## src/rtl/reg_writeback_file_if.sv

```systemverilog
// Issue/writeback bundle between the register track selector and the
// register writeback file.
interface reg_writeback_file_if #(
    parameter int WIDTH = 8,
    parameter int DEPTH = 4
);
    localparam int CNT_W = $clog2(DEPTH) + 1;

    logic             issue_valid;
    logic             issue_ready;
    logic             track_select;
    logic [1:0]       r1_addr;
    logic [1:0]       r2_addr;
    logic [1:0]       rw_addr;
    logic [WIDTH-1:0] r1_data;
    logic [WIDTH-1:0] r2_data;
    logic             wb_valid;
    logic [WIDTH-1:0] wb_data;
    logic             wb_ready;
    logic [CNT_W-1:0] pending_count;
    logic             wb_error;

    modport master (
        output issue_valid, track_select, r1_addr, r2_addr, rw_addr, wb_valid, wb_data,
        input  issue_ready, r1_data, r2_data, wb_ready, pending_count, wb_error
    );

    modport slave (
        input  issue_valid, track_select, r1_addr, r2_addr, rw_addr, wb_valid, wb_data,
        output issue_ready, r1_data, r2_data, wb_ready, pending_count, wb_error
    );
endinterface

```

## src/rtl/reg_writeback_file.sv

```systemverilog
// Four-entry register file with an in-order pending-write queue, same-cycle
// writeback bypass and issue stalling on RAW hazards or a full queue.
module reg_writeback_file #(
    parameter int WIDTH = 8,
    parameter int DEPTH = 4
) (
    input  logic                 clk,
    input  logic                 rst,
    reg_writeback_file_if.slave  bus
);
    localparam int PTR_W = $clog2(DEPTH);
    localparam int CNT_W = PTR_W + 1;
    localparam logic [CNT_W-1:0] FULL_CNT = CNT_W'(DEPTH);
    localparam logic [CNT_W-1:0] ZERO_CNT = {CNT_W{1'b0}};
    localparam logic [CNT_W-1:0] ONE_CNT  = CNT_W'(1);
    localparam logic [PTR_W-1:0] ONE_PTR  = PTR_W'(1);

    logic [WIDTH-1:0] regs_r [4];
    logic [1:0]       fifo_r [DEPTH];
    logic [PTR_W-1:0] head_r;
    logic [PTR_W-1:0] tail_r;
    logic [CNT_W-1:0] count_r;
    logic [CNT_W-1:0] busy_r [4];
    logic             wb_error_r;

    logic             wb_fire_s;
    logic             push_s;
    logic             hz_s;
    logic             fs_s;
    logic             issue_ready_s;
    logic [1:0]       head_addr_s;
    logic [CNT_W-1:0] eb1_s;
    logic [CNT_W-1:0] eb2_s;
    logic [WIDTH-1:0] r1_data_s;
    logic [WIDTH-1:0] r2_data_s;

    assign head_addr_s = fifo_r[head_r];
    assign wb_fire_s   = bus.wb_valid && (count_r != ZERO_CNT);

    // Operand bypass, effective busy (retiring write no longer counts) and issue gating
    always_comb begin
        if (wb_fire_s && (head_addr_s == bus.r1_addr)) begin
            r1_data_s = bus.wb_data;
            eb1_s     = busy_r[bus.r1_addr] - ONE_CNT;
        end else begin
            r1_data_s = regs_r[bus.r1_addr];
            eb1_s     = busy_r[bus.r1_addr];
        end
        if (wb_fire_s && (head_addr_s == bus.r2_addr)) begin
            r2_data_s = bus.wb_data;
            eb2_s     = busy_r[bus.r2_addr] - ONE_CNT;
        end else begin
            r2_data_s = regs_r[bus.r2_addr];
            eb2_s     = busy_r[bus.r2_addr];
        end
        hz_s          = (eb1_s != ZERO_CNT) || (eb2_s != ZERO_CNT);
        fs_s          = !bus.track_select && (count_r == FULL_CNT) && !wb_fire_s;
        issue_ready_s = !hz_s && !fs_s;
        push_s        = bus.issue_valid && issue_ready_s && !bus.track_select;
    end

    // Register array: retiring result lands in the head destination
    always_ff @(posedge clk) begin
        if (rst) begin
            for (int r = 0; r < 4; r++) begin
                regs_r[r] <= {WIDTH{1'b0}};
            end
        end else if (wb_fire_s) begin
            regs_r[head_addr_s] <= bus.wb_data;
        end else begin
            regs_r <= regs_r;
        end
    end

    // Pending-write queue storage and pointers
    always_ff @(posedge clk) begin
        if (rst) begin
            head_r  <= {PTR_W{1'b0}};
            tail_r  <= {PTR_W{1'b0}};
            count_r <= ZERO_CNT;
            for (int i = 0; i < DEPTH; i++) begin
                fifo_r[i] <= 2'b00;
            end
        end else begin
            if (push_s) begin
                fifo_r[tail_r] <= bus.rw_addr;
                tail_r         <= tail_r + ONE_PTR;
            end else begin
                tail_r <= tail_r;
            end
            if (wb_fire_s) begin
                head_r <= head_r + ONE_PTR;
            end else begin
                head_r <= head_r;
            end
            case ({push_s, wb_fire_s})
                2'b10:   count_r <= count_r + ONE_CNT;
                2'b01:   count_r <= count_r - ONE_CNT;
                default: count_r <= count_r;
            endcase
        end
    end

    // Per-register count of outstanding writes; push and pop to one register cancel
    always_ff @(posedge clk) begin
        if (rst) begin
            for (int r = 0; r < 4; r++) begin
                busy_r[r] <= ZERO_CNT;
            end
        end else begin
            for (int r = 0; r < 4; r++) begin
                case ({push_s && (bus.rw_addr == 2'(r)), wb_fire_s && (head_addr_s == 2'(r))})
                    2'b10:   busy_r[r] <= busy_r[r] + ONE_CNT;
                    2'b01:   busy_r[r] <= busy_r[r] - ONE_CNT;
                    default: busy_r[r] <= busy_r[r];
                endcase
            end
        end
    end

    // Sticky flag for results arriving with nothing pending
    always_ff @(posedge clk) begin
        if (rst) begin
            wb_error_r <= 1'b0;
        end else if (bus.wb_valid && (count_r == ZERO_CNT)) begin
            wb_error_r <= 1'b1;
        end else begin
            wb_error_r <= wb_error_r;
        end
    end

    assign bus.issue_ready   = issue_ready_s;
    assign bus.r1_data       = r1_data_s;
    assign bus.r2_data       = r2_data_s;
    assign bus.wb_ready      = (count_r != ZERO_CNT);
    assign bus.pending_count = count_r;
    assign bus.wb_error      = wb_error_r;
endmodule
```

## src/flat_wrapper.sv

```systemverilog
// flat-port wrapper written by rule: the top's interface ports become plain ports
module reg_writeback_file_flat 
#(
    parameter int WIDTH = 8,
    parameter int DEPTH = 4
)
  (clk, rst, bus_issue_valid, bus_track_select, bus_r1_addr, bus_r2_addr, bus_rw_addr, bus_wb_valid, bus_wb_data, bus_issue_ready, bus_r1_data, bus_r2_data, bus_wb_ready, bus_pending_count, bus_wb_error);
  reg_writeback_file_if #(.WIDTH(WIDTH), .DEPTH(DEPTH)) bus_i ();
  input  logic clk;
  input  logic rst;
  input wire logic [$bits(bus_i.issue_valid)-1:0] bus_issue_valid;
  input wire logic [$bits(bus_i.track_select)-1:0] bus_track_select;
  input wire logic [$bits(bus_i.r1_addr)-1:0] bus_r1_addr;
  input wire logic [$bits(bus_i.r2_addr)-1:0] bus_r2_addr;
  input wire logic [$bits(bus_i.rw_addr)-1:0] bus_rw_addr;
  input wire logic [$bits(bus_i.wb_valid)-1:0] bus_wb_valid;
  input wire logic [$bits(bus_i.wb_data)-1:0] bus_wb_data;
  output wire logic [$bits(bus_i.issue_ready)-1:0] bus_issue_ready;
  output wire logic [$bits(bus_i.r1_data)-1:0] bus_r1_data;
  output wire logic [$bits(bus_i.r2_data)-1:0] bus_r2_data;
  output wire logic [$bits(bus_i.wb_ready)-1:0] bus_wb_ready;
  output wire logic [$bits(bus_i.pending_count)-1:0] bus_pending_count;
  output wire logic [$bits(bus_i.wb_error)-1:0] bus_wb_error;
  assign bus_i.issue_valid = bus_issue_valid;
  assign bus_i.track_select = bus_track_select;
  assign bus_i.r1_addr = bus_r1_addr;
  assign bus_i.r2_addr = bus_r2_addr;
  assign bus_i.rw_addr = bus_rw_addr;
  assign bus_i.wb_valid = bus_wb_valid;
  assign bus_i.wb_data = bus_wb_data;
  assign bus_issue_ready = bus_i.issue_ready;
  assign bus_r1_data = bus_i.r1_data;
  assign bus_r2_data = bus_i.r2_data;
  assign bus_wb_ready = bus_i.wb_ready;
  assign bus_pending_count = bus_i.pending_count;
  assign bus_wb_error = bus_i.wb_error;
  reg_writeback_file #(.WIDTH(WIDTH), .DEPTH(DEPTH)) u_core (.clk(clk), .rst(rst), .bus(bus_i));
endmodule
```

## config.mk

```make
export PLATFORM = asap7
export DESIGN_NAME = reg_writeback_file_flat
export DESIGN_NICKNAME = d
export VERILOG_FILES = /design/src/rtl/reg_writeback_file_if.sv /design/src/rtl/reg_writeback_file.sv /design/src/flat_wrapper.sv
export SDC_FILE = /design/constraint.sdc
export NUM_CORES = 1
export LEC_CHECK = 0
export ABC_AREA = 1
export ABC_CLOCK_PERIOD_IN_PS = 1479
export BUFFER_PORTS_ARGS = -buffer_cell BUFx3_ASAP7_75t_R
export CORE_MARGIN = 1
export CORE_UTILIZATION = 45
export CORNER = TC
export CTS_CLUSTER_DIAMETER = 40
export DETAILED_ROUTE_END_ITERATION = 7
export PLACE_DENSITY_LB_ADDON = 0.15
export SETUP_SLACK_MARGIN = 30.0
export SYNTH_ARGS = -nofsm -noshare
export SYNTH_HDL_FRONTEND = slang
export SYNTH_SLANG_ARGS = --single-unit
```

## constraint.sdc

```tcl
# times in ps, capacitances in fF
create_clock -name clk -period 1479 [get_ports clk]
set_input_delay 147.9 -clock clk [delete_from_list [all_inputs] [get_ports clk]]
set_output_delay 147.9 -clock clk [all_outputs]
set_load 10 [all_outputs]
```

==> flow_summary.toml, run 1 <==
[route]
wl_m2_um = 558
drt-total-wl_um = 1310
drtIter0Drc = 69
ant_nets = 0
route.m3.wl_um = 614
dr_wl_m4_um = 98
routedWlPerCell_um = 2.05
first_pass_iters = 5
vias = 4491
drc = 0
via_per_inst = 7.04

[cts]
clkLatencyLatePin_ps = 62
cts_root_buf = "BUFx4"
htree_levels = 3
cts_setup_buffers = 0
clk_pin_slew_ps = 20
cts_buffers = 9
cts_num_sinks = 62
hold_buffers = 0
cts_tree = "done"
cts.repair.resized = 0
clk_path_buf_depth = 2

[timing]
worst_pin_slew_ps = 215
finalHoldViolations = 0
finalSetupViolCount = 0
fin_crit_sh_pct = 41.8
finClkSkew_ps = 3.75
finalSetupTns_ps = 0
rsz0062_at_grt = "no"
slew_headroom_pct = 32.7
timing.fmax_ghz = 1.62
min_period_ps = 618
final_max_slew_viol_count = 0

[finish]
fillCellCount = 730
diodes = 0
layout_commonest_cell = "INVx1"
regArea_um2 = 18.1
final_cell_mix = "INVx1, OA21x2, DFFHQNx1, NOR2x1, BUFx3"
area_growth_pct = 9.09
drive_above_1_share_pct = 30.9
multi_input_area_um2 = 36.9
fin_nets = 569

[place]
dpl.hpwl_um = 949
place.gp.congestion = 0.581
numPortBuffers = 40

[die]
core_um2 = 132
dieHeight_um = 13.7
start_util_pct = 46.7
die_w_um = 13.7
pin_count = 41
die_area_um2 = 187
rows = 42

[yosys]
syn_area_per_cell_um2 = 0.118
synth-compound-area-share_pct = 32.2
syn_nets = 539
netlist_area_um2 = 61.4
syn_inst = 519
ys_ff_latch = 62
ys_types = 40
synth_xor_area_share_pct = 1.90
synth_warnings = 1
synth_comb_area_leader = "compound AO/OA/AOI/OAI gates"
synth-simple-area-share_pct = 25.6
ys_seq_area_share_pct = 29.4
synth-adder-area-share_pct = 0.332

[pwr]
power_frac_clock_pct = 15.9
power.total_uw = 222
p_comb_share_pct = 51.0
leakagePower_nw = 62.9
p_int_uw = 125
ir_worst_vdd_mv = 1.45
p_switching_uw = 97.5
switching_share_pct = 43.8
pwr-share-seq_pct = 33.1
powerDensity_nw_per_um2 = 3320

[global_routing]
grt_pass1_wl_um = 2040
overflow = 0
grt_util_all_layers_pct = 8.54
grt_max_degree = 54
grt_pass1_vias = 4122

[critical_path]
timing.critical_path.fanout_max = 17
path_delay_family = "simple AND/OR/NAND/NOR gates"
max_stage_delay_ps = 98
cp.required_ps = 1528
worst-path-buf-inv = 2
start_kind = "flip-flop"
crit_slowest_cell = "DFFHQNx1"
cp.arrival_ps = 666
path_class = "reg2reg"
endpoint_kind = "flip-flop"
path_cells = "INVx8, NOR2x1, OAI22x1, XNOR2x2, INVx2, NAND2x2, XOR2x1, NOR3x1, AND3x2, NOR2x1, NAND2x1, FAx1, XNOR2x2, AND3x1, OAI21x1, NAND2x1"

[min_path]
hold_path.class = "reg2reg"

[job]
drv_cap = 0

[status]
outcome = "finished, final reports clean"
## registers in the layout, indices dropped and copies added, names as in the netlist, named ones only
register,flops
u_core.head_r,2
u_core.busy_r,12
u_core.bus.pending_count,3
u_core.tail_r,2
u_core.regs_r,32
u_core.fifo_r,8
u_core.bus.wb_error,1
## worst register-to-register path, delay by kind of cell (launching register included)
kind                       cells  stage delay [ps]
adders and majority gates      1               28
and+or+nand+nor                8              270
xor gates and xnor gates       3              126
DFF                            1               98
AOI/OAI and AO/OA              2               43
buffers and inverters          2               40
## cells in the mapped netlist (all sizes together)
master	n	share of area [%]
AOI221	1	0.33
AOI22	1	0.24
OAI21	27	5.1
AND2	11	1.8
OA211	1	0.19
OR4	3	0.50
NOR2	58	9.2
XOR2	4	1.1
NOR3	3	0.78
AO32	4	0.76
BUF	21	3.2
OR3	7	1.0
OAI22	3	0.71
NAND3	7	2.3
AND4	2	0.33
OA21	69	11
DFFHQN	62	29
XNOR2	3	0.78
AO22	20	4.3
AOI21	10	1.9
AO21	22	3.1
FA	1	0.33
OR5	2	0.38
INV	98	7.3
NAND2	42	6.5
OR2	2	0.28
AND3	18	2.6
AOI211	1	0.28
AO221	16	3.8
## metrics by stage
stage          hold slack, ps  worst slack (ps)  cell area [µm²]  std cells  util (%)
6_report                 56.1               861             67.0        638      50.9
5_1_grt                  57.3               832             67.0        638      50.9
4_1_cts                  56.3               863             67.0        638      50.9
3_5_place_dp             55.8               826             65.4        622      49.7
3_3_place_gp             55.8               839             65.4        622      49.7
2_1_floorplan            53.1               917             61.4        519         -
## final cells by class
class / instances / area share (%)
Tap cell: 84 / 3.66
Timing Repair Buffer: 40 / 5.22
Clock buffer: 16 / 2.39
Inverter: 98 / 6.74
Multi-Input combinational cell: 338 / 55.0
Sequential cell: 62 / 27.0
## per-layer routing
metal	up-vias	GRT usage (%)	part of all wire (%)
M4	39	1.79	7.5
M6	0	0	0
M1	1787	-	-
M3	218	16.2	47
M5	0	2.91	2.8
M2	2447	20.8	43
M7	-	0	0
## power by group through the flow
stage / Sequential (mW) / Combinational [mW] / Clock, mW
6_report: 0.0736 / 0.113 / 0.0354
2_1_floorplan: 0.0737 / 0.101 / 0
3_5_place_dp: 0.0758 / 0.113 / 0
4_1_cts: 0.0737 / 0.114 / 0.0359
5_1_grt: 0.0742 / 0.118 / 0.0377
3_3_place_gp: 0.0757 / 0.113 / 0
## logic make-up after synthesis
family / count (synthesis)
compound gates: 175
buf+inv: 119
xor+xnor: 7
fa+ha+maj: 1
simple gates: 155
flops: 62
## path summary, 6_finish.rpt
| path | startpoint | to | slack, ps | depth (start not counted) |
|---|---|---|---|---|
| setup / recovery | flip-flop | u_core.busy_r[1][2]$_SDFFCE_PN0P_ | 861 | 16 |
| hold / removal | u_core.fifo_r[3][0]$_DFFE_PP_ | u_core.fifo_r[3][0]$_DFFE_PP_ | 56 | 1 |
| setup reg to reg | flip-flop | u_core.busy_r[1][2]$_SDFFCE_PN0P_ | 861 | 16 |
| hold reg to reg | u_core.fifo_r[3][0]$_DFFE_PP_ | u_core.fifo_r[3][0]$_DFFE_PP_ | 56 | 1 |
No activity file was read; power rests on OpenSTA's default activity.
==> inputs of run 2 (changes only) <==
- ABC_AREA: 1 -> 0
- ABC_CLOCK_PERIOD_IN_PS: 1479 -> 540
- clock period: 1479 -> 540 ps (I/O delays scaled with it)
==> run 2 against run 1 <==
- non-clock buffer count rose by 10
- worst setup slack got worse by 760 ps
- critical path type unchanged
- largest cell class unchanged
- clock-buffer cell count shrank 1
- final area fell by 1.1%
- sequential power up 150%
- global-route usage about the same
- clock power rose to 4.3 times the previous value
- largest power group unchanged
- sequential share of layout area up 0.30 points
==> flow_summary.toml, run 2 <==
[min_path]
whs_path_depth = 2
hold_end = "u_core.busy_r[1][2]$_SDFFCE_PN0P_"
hold_start = "rst"
hold_path.class = "in2reg"

[yosys]
syn_inst = 488
syn_area_per_cell_um2 = 0.122
synth_warnings = 1
ys_types = 36
ys_async_sr_fraction_pct = 0
synth_area_leaders = "DFFHQNx1, OA211x2, NAND2x1"
synth.most_common_cell = "NAND2x1"
netlist_area_um2 = 59.4
yosysTopAreaCell = "DFFHQNx1"
synth_ff_type = "DFFHQNx1"
syn_nets = 508
ys_seq_area_share_pct = 30.4
yosysTopAreaCellShare_pct = 30.4
ys_ff_latch = 62
synth_commonest_cells = "NAND2x1, OA211x2, DFFHQNx1"

[route]
routedWlPerCell_um = 2.06
dr_wl_m4_um = 98
drt-total-wl_um = 1250
first_pass_iters = 4
drtIter0Drc = 81
wl_m2_um = 496
vias = 4424
ant_nets = 0
via_per_inst = 7.31
route.m3.wl_um = 621
drc = 0

[cts]
cts_setup_buffers = 0
htree_levels = 3
clk_pin_slew_ps = 23
clkLatencyLatePin_ps = 64
cts.repair.resized = 0
cts_tree = "done"
cts_buffers = 9
clk_path_buf_depth = 2
cts_root_buf = "BUFx4"
cts_num_sinks = 62
hold_buffers = 0

[pwr]
powerDensity_nw_per_um2 = 8420
leakagePower_nw = 63.8
ir_worst_vdd_mv = 2.31

[critical_path]
path_delay_family = "compound AO/OA/AOI/OAI gates"
timing.critical_path.fanout_max = 5
worst-path-buf-inv = 2
path_class = "reg2reg"
crit_top_cell = "INVx1"
cp.required_ps = 590
regToRegEndpoint = "u_core.busy_r[1][2]$_SDFFCE_PN0P_"
worst_r2r_path_depth = 12
rrSetupSlack_ps = 100
start_kind = "flip-flop"
cp.arrival_ps = 491
crit_cells = 12
crit_slowest_cell = "DFFHQNx1"
endpoint_kind = "flip-flop"
path_cells = "INVx1, AO211x2, AO21x1, AO221x1, XNOR2x1, OR5x1, NAND2x1, FAx1, INVx1, AND5x1, OAI21x1, AOI21x1"
max_stage_delay_ps = 74

[finish]
stdcell_count = 605
regMostFlops = "u_core.regs_r"
fin_nets = 536
area_growth_pct = 11.6
diodes = 0
fillCellCount = 713
reg_top3 = "u_core.regs_r (32), u_core.busy_r (12), u_core.fifo_r (8)"
layout_commonest_cell = "NAND2x1"
drive_above_1_share_pct = 41.3
largest_register_ffs = 32
final_cell_mix = "NAND2x1, OA211x2, DFFHQNx1, BUFx3, INVx1"

[timing]
min_period_ps = 440
rsz0062_at_grt = "no"
finClkSkew_ps = 4.13
slew_headroom_pct = 41.0
worst_pin_slew_ps = 189
finalSetupViolCount = 0
fin_crit_sh_pct = 81.5
finalSetupTns_ps = 0
finalHoldViolations = 0
final_max_slew_viol_count = 0
timing.fmax_ghz = 2.27

[die]
start_util_pct = 45.8
pin_count = 41
dieHeight_um = 13.5
die_area_um2 = 182
rows = 42
core_um2 = 130
die_w_um = 13.5

[status]
outcome = "finished, final reports clean"

[place]
numPortBuffers = 40
placedCellCount = 589
place.gp.congestion = 0.543
dpl.hpwl_um = 876

[global_routing]
overflow = 0
grt_pass1_vias = 4027
grt_pass1_wl_um = 1960
grt_util_all_layers_pct = 8.57
grt_max_degree = 31

[job]
drv_cap = 0
[run 2: cell count changes after synthesis, sizes merged, moves of 14 or more]
cell	previous run	this run
OAI21	27	2
AO22	20	0
OR3	7	32
INV	98	46
AO221	16	2
AND2	11	25
OA211	1	68
XNOR2	3	17
NOR2	58	13
OA21	69	27
NAND2	42	76
[run 2: worst max-delay path by stage]
stage                                             start                           endpoint  slack (ps)
6_report                                      flip-flop  u_core.busy_r[1][2]$_SDFFCE_PN0P_         100
4_1_cts        u_core.bus.pending_count[0]$_SDFFE_PP0P_  u_core.busy_r[1][2]$_SDFFCE_PN0P_         101
5_1_grt                                       flip-flop  u_core.busy_r[1][2]$_SDFFCE_PN0P_          81
2_1_floorplan  u_core.bus.pending_count[2]$_SDFFE_PP0P_  u_core.busy_r[1][2]$_SDFFCE_PN0P_          82
3_5_place_dp                             bus_r2_addr[0]  u_core.busy_r[1][2]$_SDFFCE_PN0P_          87
3_3_place_gp                             bus_r2_addr[0]  u_core.busy_r[1][2]$_SDFFCE_PN0P_          96
[run 2: cells by family (layout without fill, tap and decap cells)]
| group | Yosys count | in the layout | share of synthesized area (%) |
|---|---|---|---|
| AOI/OAI and AO/OA | 142 | 142 | 28.0 |
| and+or+nand+nor | 186 | 186 | 28.4 |
| adders and majority gates | 1 | 1 | 0.344 |
| buffers and inverters | 79 | 112 | 7.90 |
| DFF | 62 | 62 | 30.4 |
| xor gates and xnor gates | 18 | 18 | 4.91 |
[run 2: metal layers]
metal	share of wire (%)	track usage [%]	vias to the layer above
M1	-	-	1759
M2	40	18.7	2429
M3	50	17.5	202
M4	7.9	3.18	34
M5	2.4	2.29	0
M6	0	0	0
M7	0	0	-
[run 2: report_power, final]
part           switching (mW)  internal (mW)
Sequential             0.0165          0.165
Combinational           0.129         0.0964
Clock                  0.0533         0.0981
Total                   0.199          0.359
[run 2: stage by stage]
stage               power, mW  setup WS (ps)  cell area, µm²  utilization (%)  hold WS, ps
finish                  0.558           99.8            66.3             51.1         14.0
detailed placement      0.413           87.2            63.6             49.0         64.2
floorplan               0.379           81.8            59.4                -         60.7
global placement        0.412           96.0            63.6             49.0         63.4
CTS                     0.561            101            66.3             51.1         12.0
global route            0.575           81.1            66.3             51.1         11.1
[run 2: layout make-up]
type / instances / area, µm² / area share, %
repair buffers: 50 / 4.37 / 6.60
clock buffers: 15 / 2.61 / 3.94
inverters: 46 / 2.06 / 3.10
multi-input cells: 347 / 36.6 / 55.3
flip-flops and latches: 62 / 18.1 / 27.3
well taps: 84 / 2.45 / 3.70
clock inverters: 1 / 0.0729 / 0.110
==> inputs of run 3 (changes only) <==
- ABC_CLOCK_PERIOD_IN_PS: 540 -> 390
- clock period: 540 -> 390 ps (I/O delays scaled with it)
==> run 3 against run 2 <==
- the run now ends with setup timing unresolved
- worst hold slack lost 4.1 ps
- sequential share of layout area shrank 1.9 points
- sequential power grew 36%
- global-route usage grew 0.63 points
- largest power group unchanged
==> flow_summary.toml, run 3 (same netlist as run 2, synthesis figures left out) <==
[cts]
cts_num_sinks = 62
cts_buffers = 9
cts_root_buf = "BUFx4"
htree_levels = 3
cts_tree = "done"
clk_pin_slew_ps = 22
clk_path_buf_depth = 2
clkLatencyLatePin_ps = 63

[min_path]
hold_end = "u_core.regs_r[25]$_SDFFE_PP0P_"
whs_path_depth = 2
hold_path.class = "in2reg"
hold_start = "bus_wb_data[1]"

[critical_path]
start_kind = "flip-flop"
crit_top_cell = "OR3x1"
cp.required_ps = 351
path_cells = "INVx3, AOI211x1, OR3x1, AO221x1, XNOR2x1, BUFx3, OR3x1, INVx2, BUFx6f"
crit_slowest_cell = "DFFHQNx1"
rrSetupSlack_ps = -21
cp.arrival_ps = 375
path_class = "reg2out"
worst_r2r_path_depth = 12
regToRegEndpoint = "u_core.busy_r[1][2]$_SDFFCE_PN0P_"
max_stage_delay_ps = 69
timing.critical_path.fanout_max = 8
endpoint_kind = "output pin"

[finish]
multi_input_area_um2 = 37.2
area_growth_pct = 20.1
fin_nets = 585
drive_above_1_share_pct = 47.0
regArea_um2 = 18.1
largest_register_ffs = 32
layout_commonest_cell = "BUFx3"
reg_top3 = "u_core.regs_r (32), u_core.busy_r (12), u_core.fifo_r (8)"
fillCellCount = 694
regMostFlops = "u_core.regs_r"
finalInstanceArea_um2 = 71.3
final_cell_mix = "BUFx3, NAND2x1, OA211x2, DFFHQNx1, INVx1"
diodes = 0

[timing]
finalSetupViolCount = 20
fin_crit_sh_pct = 106
finalWorstSetupSlack_ps = -23.9
final_max_slew_viol_count = 0
timing.fmax_ghz = 2.42
min_period_ps = 414
finalSetupTns_ps = -252
finalHoldViolations = 0
worst_pin_slew_ps = 92.0
finClkSkew_ps = 3.96
slew_headroom_pct = 71.3
rsz0062_at_grt = "yes"

[die]
dieHeight_um = 13.5
die_w_um = 13.5
start_util_pct = 45.8
pin_count = 41
rows = 42
core_um2 = 130
die_area_um2 = 182

[pwr]
p_comb_share_pct = 48.2
p_switching_uw = 284
p_int_uw = 491
power_frac_clock_pct = 20.1
switching_share_pct = 36.6
powerDensity_nw_per_um2 = 10900
pwr-share-seq_pct = 31.8
ir_worst_vdd_mv = 2.51
power.total_uw = 775
leakagePower_nw = 73.4

[route]
via_per_inst = 7.06
drc = 0
first_pass_iters = 4
vias = 4615
drtIter0Drc = 75
routedWlPerCell_um = 2.00
ant_nets = 0
drt-total-wl_um = 1310

[global_routing]
use_m3_pct = 20.0
grtUsagem2_pct = 19.5
overflow = 0
use_m4_pct = 2.98
grt_pass1_vias = 4502
grt_max_degree = 36
grt_util_all_layers_pct = 9.20
busiest_layer = "M3"
grt_pass1_wl_um = 2110

[place]
dp_worst_setup_slack_ps = -27.8
place.gp.congestion = 0.560
numPortBuffers = 40
dpl.hpwl_um = 969
place_area_um2 = 67.2

[status]
outcome = "complete, but fails checks"
violations = "setup timing"

[job]
drv_cap = 0
-- run 3: changes by cell type in the layout (fill, tap and decap cells not counted), sizes merged --
cell,change
BUF,+49
-- run 3: area by class of cell --
| cell class | count | share of cell area, % |
|---|---|---|
| flip-flops and latches | 62 | 25.3 |
| repair buffers | 99 | 13.5 |
| clock inverters | 1 | 0.102 |
| well taps | 84 | 3.43 |
| multi-input cells | 347 | 52.1 |
| clock buffers | 15 | 2.58 |
| inverters | 46 | 2.92 |
-- run 3: power by group through the flow --
stage / clock network (mW) / logic, mW / registers (mW)
3_5_place_dp: 0 / 0.348 / 0.254
4_1_cts: 0.157 / 0.373 / 0.247
2_1_floorplan: 0 / 0.271 / 0.256
3_3_place_gp: 0 / 0.347 / 0.254
6_report: 0.155 / 0.373 / 0.246
5_1_grt: 0.163 / 0.387 / 0.248
-- run 3: layer usage --
| metal | share of wire [%] | wire length, µm |
|---|---|---|
| M2 | 39 | 510 |
| M3 | 52 | 680 |
| M4 | 7.8 | 102 |
| M5 | 1.1 | 15 |
| M6 | 0 | 0 |
| M7 | 0 | 0 |
-- run 3: worst max path at each step --
stage	endpoint
2_1_floorplan	u_core.busy_r[1][2]$_SDFFCE_PN0P_
3_3_place_gp	u_core.busy_r[1][2]$_SDFFCE_PN0P_
3_5_place_dp	u_core.busy_r[1][2]$_SDFFCE_PN0P_
4_1_cts	bus_issue_ready
5_1_grt	bus_issue_ready
6_report	bus_issue_ready
-- run 3: per-stage QoR --
stage,util (%),std cells,hold slack (ps)
CTS,54.9,654,8.37
global placement,51.8,625,62.9
floorplan,-,488,58.4
detailed placement,51.8,625,63.7
finish,55.0,654,9.98
global route,55.0,654,5.94
-- run 3: timing repair --
action | in CTS | in global routing
hold buffers | 1 | 0
pin swaps | 33 | 13
resized for setup | 35 | 1
endpoints found under the setup margin | 38 | 42
hold endpoints to repair | 2 | 0
setup buffers | 12 | 0
-- run 3: critical path: cells and delay by family (launching register included) --
kind	cells	cell delay, ps
AOI/OAI and AO/OA	2	63
xor gates and xnor gates	1	26
buffers and inverters	4	81
DFF	1	69
and+or+nand+nor	2	71
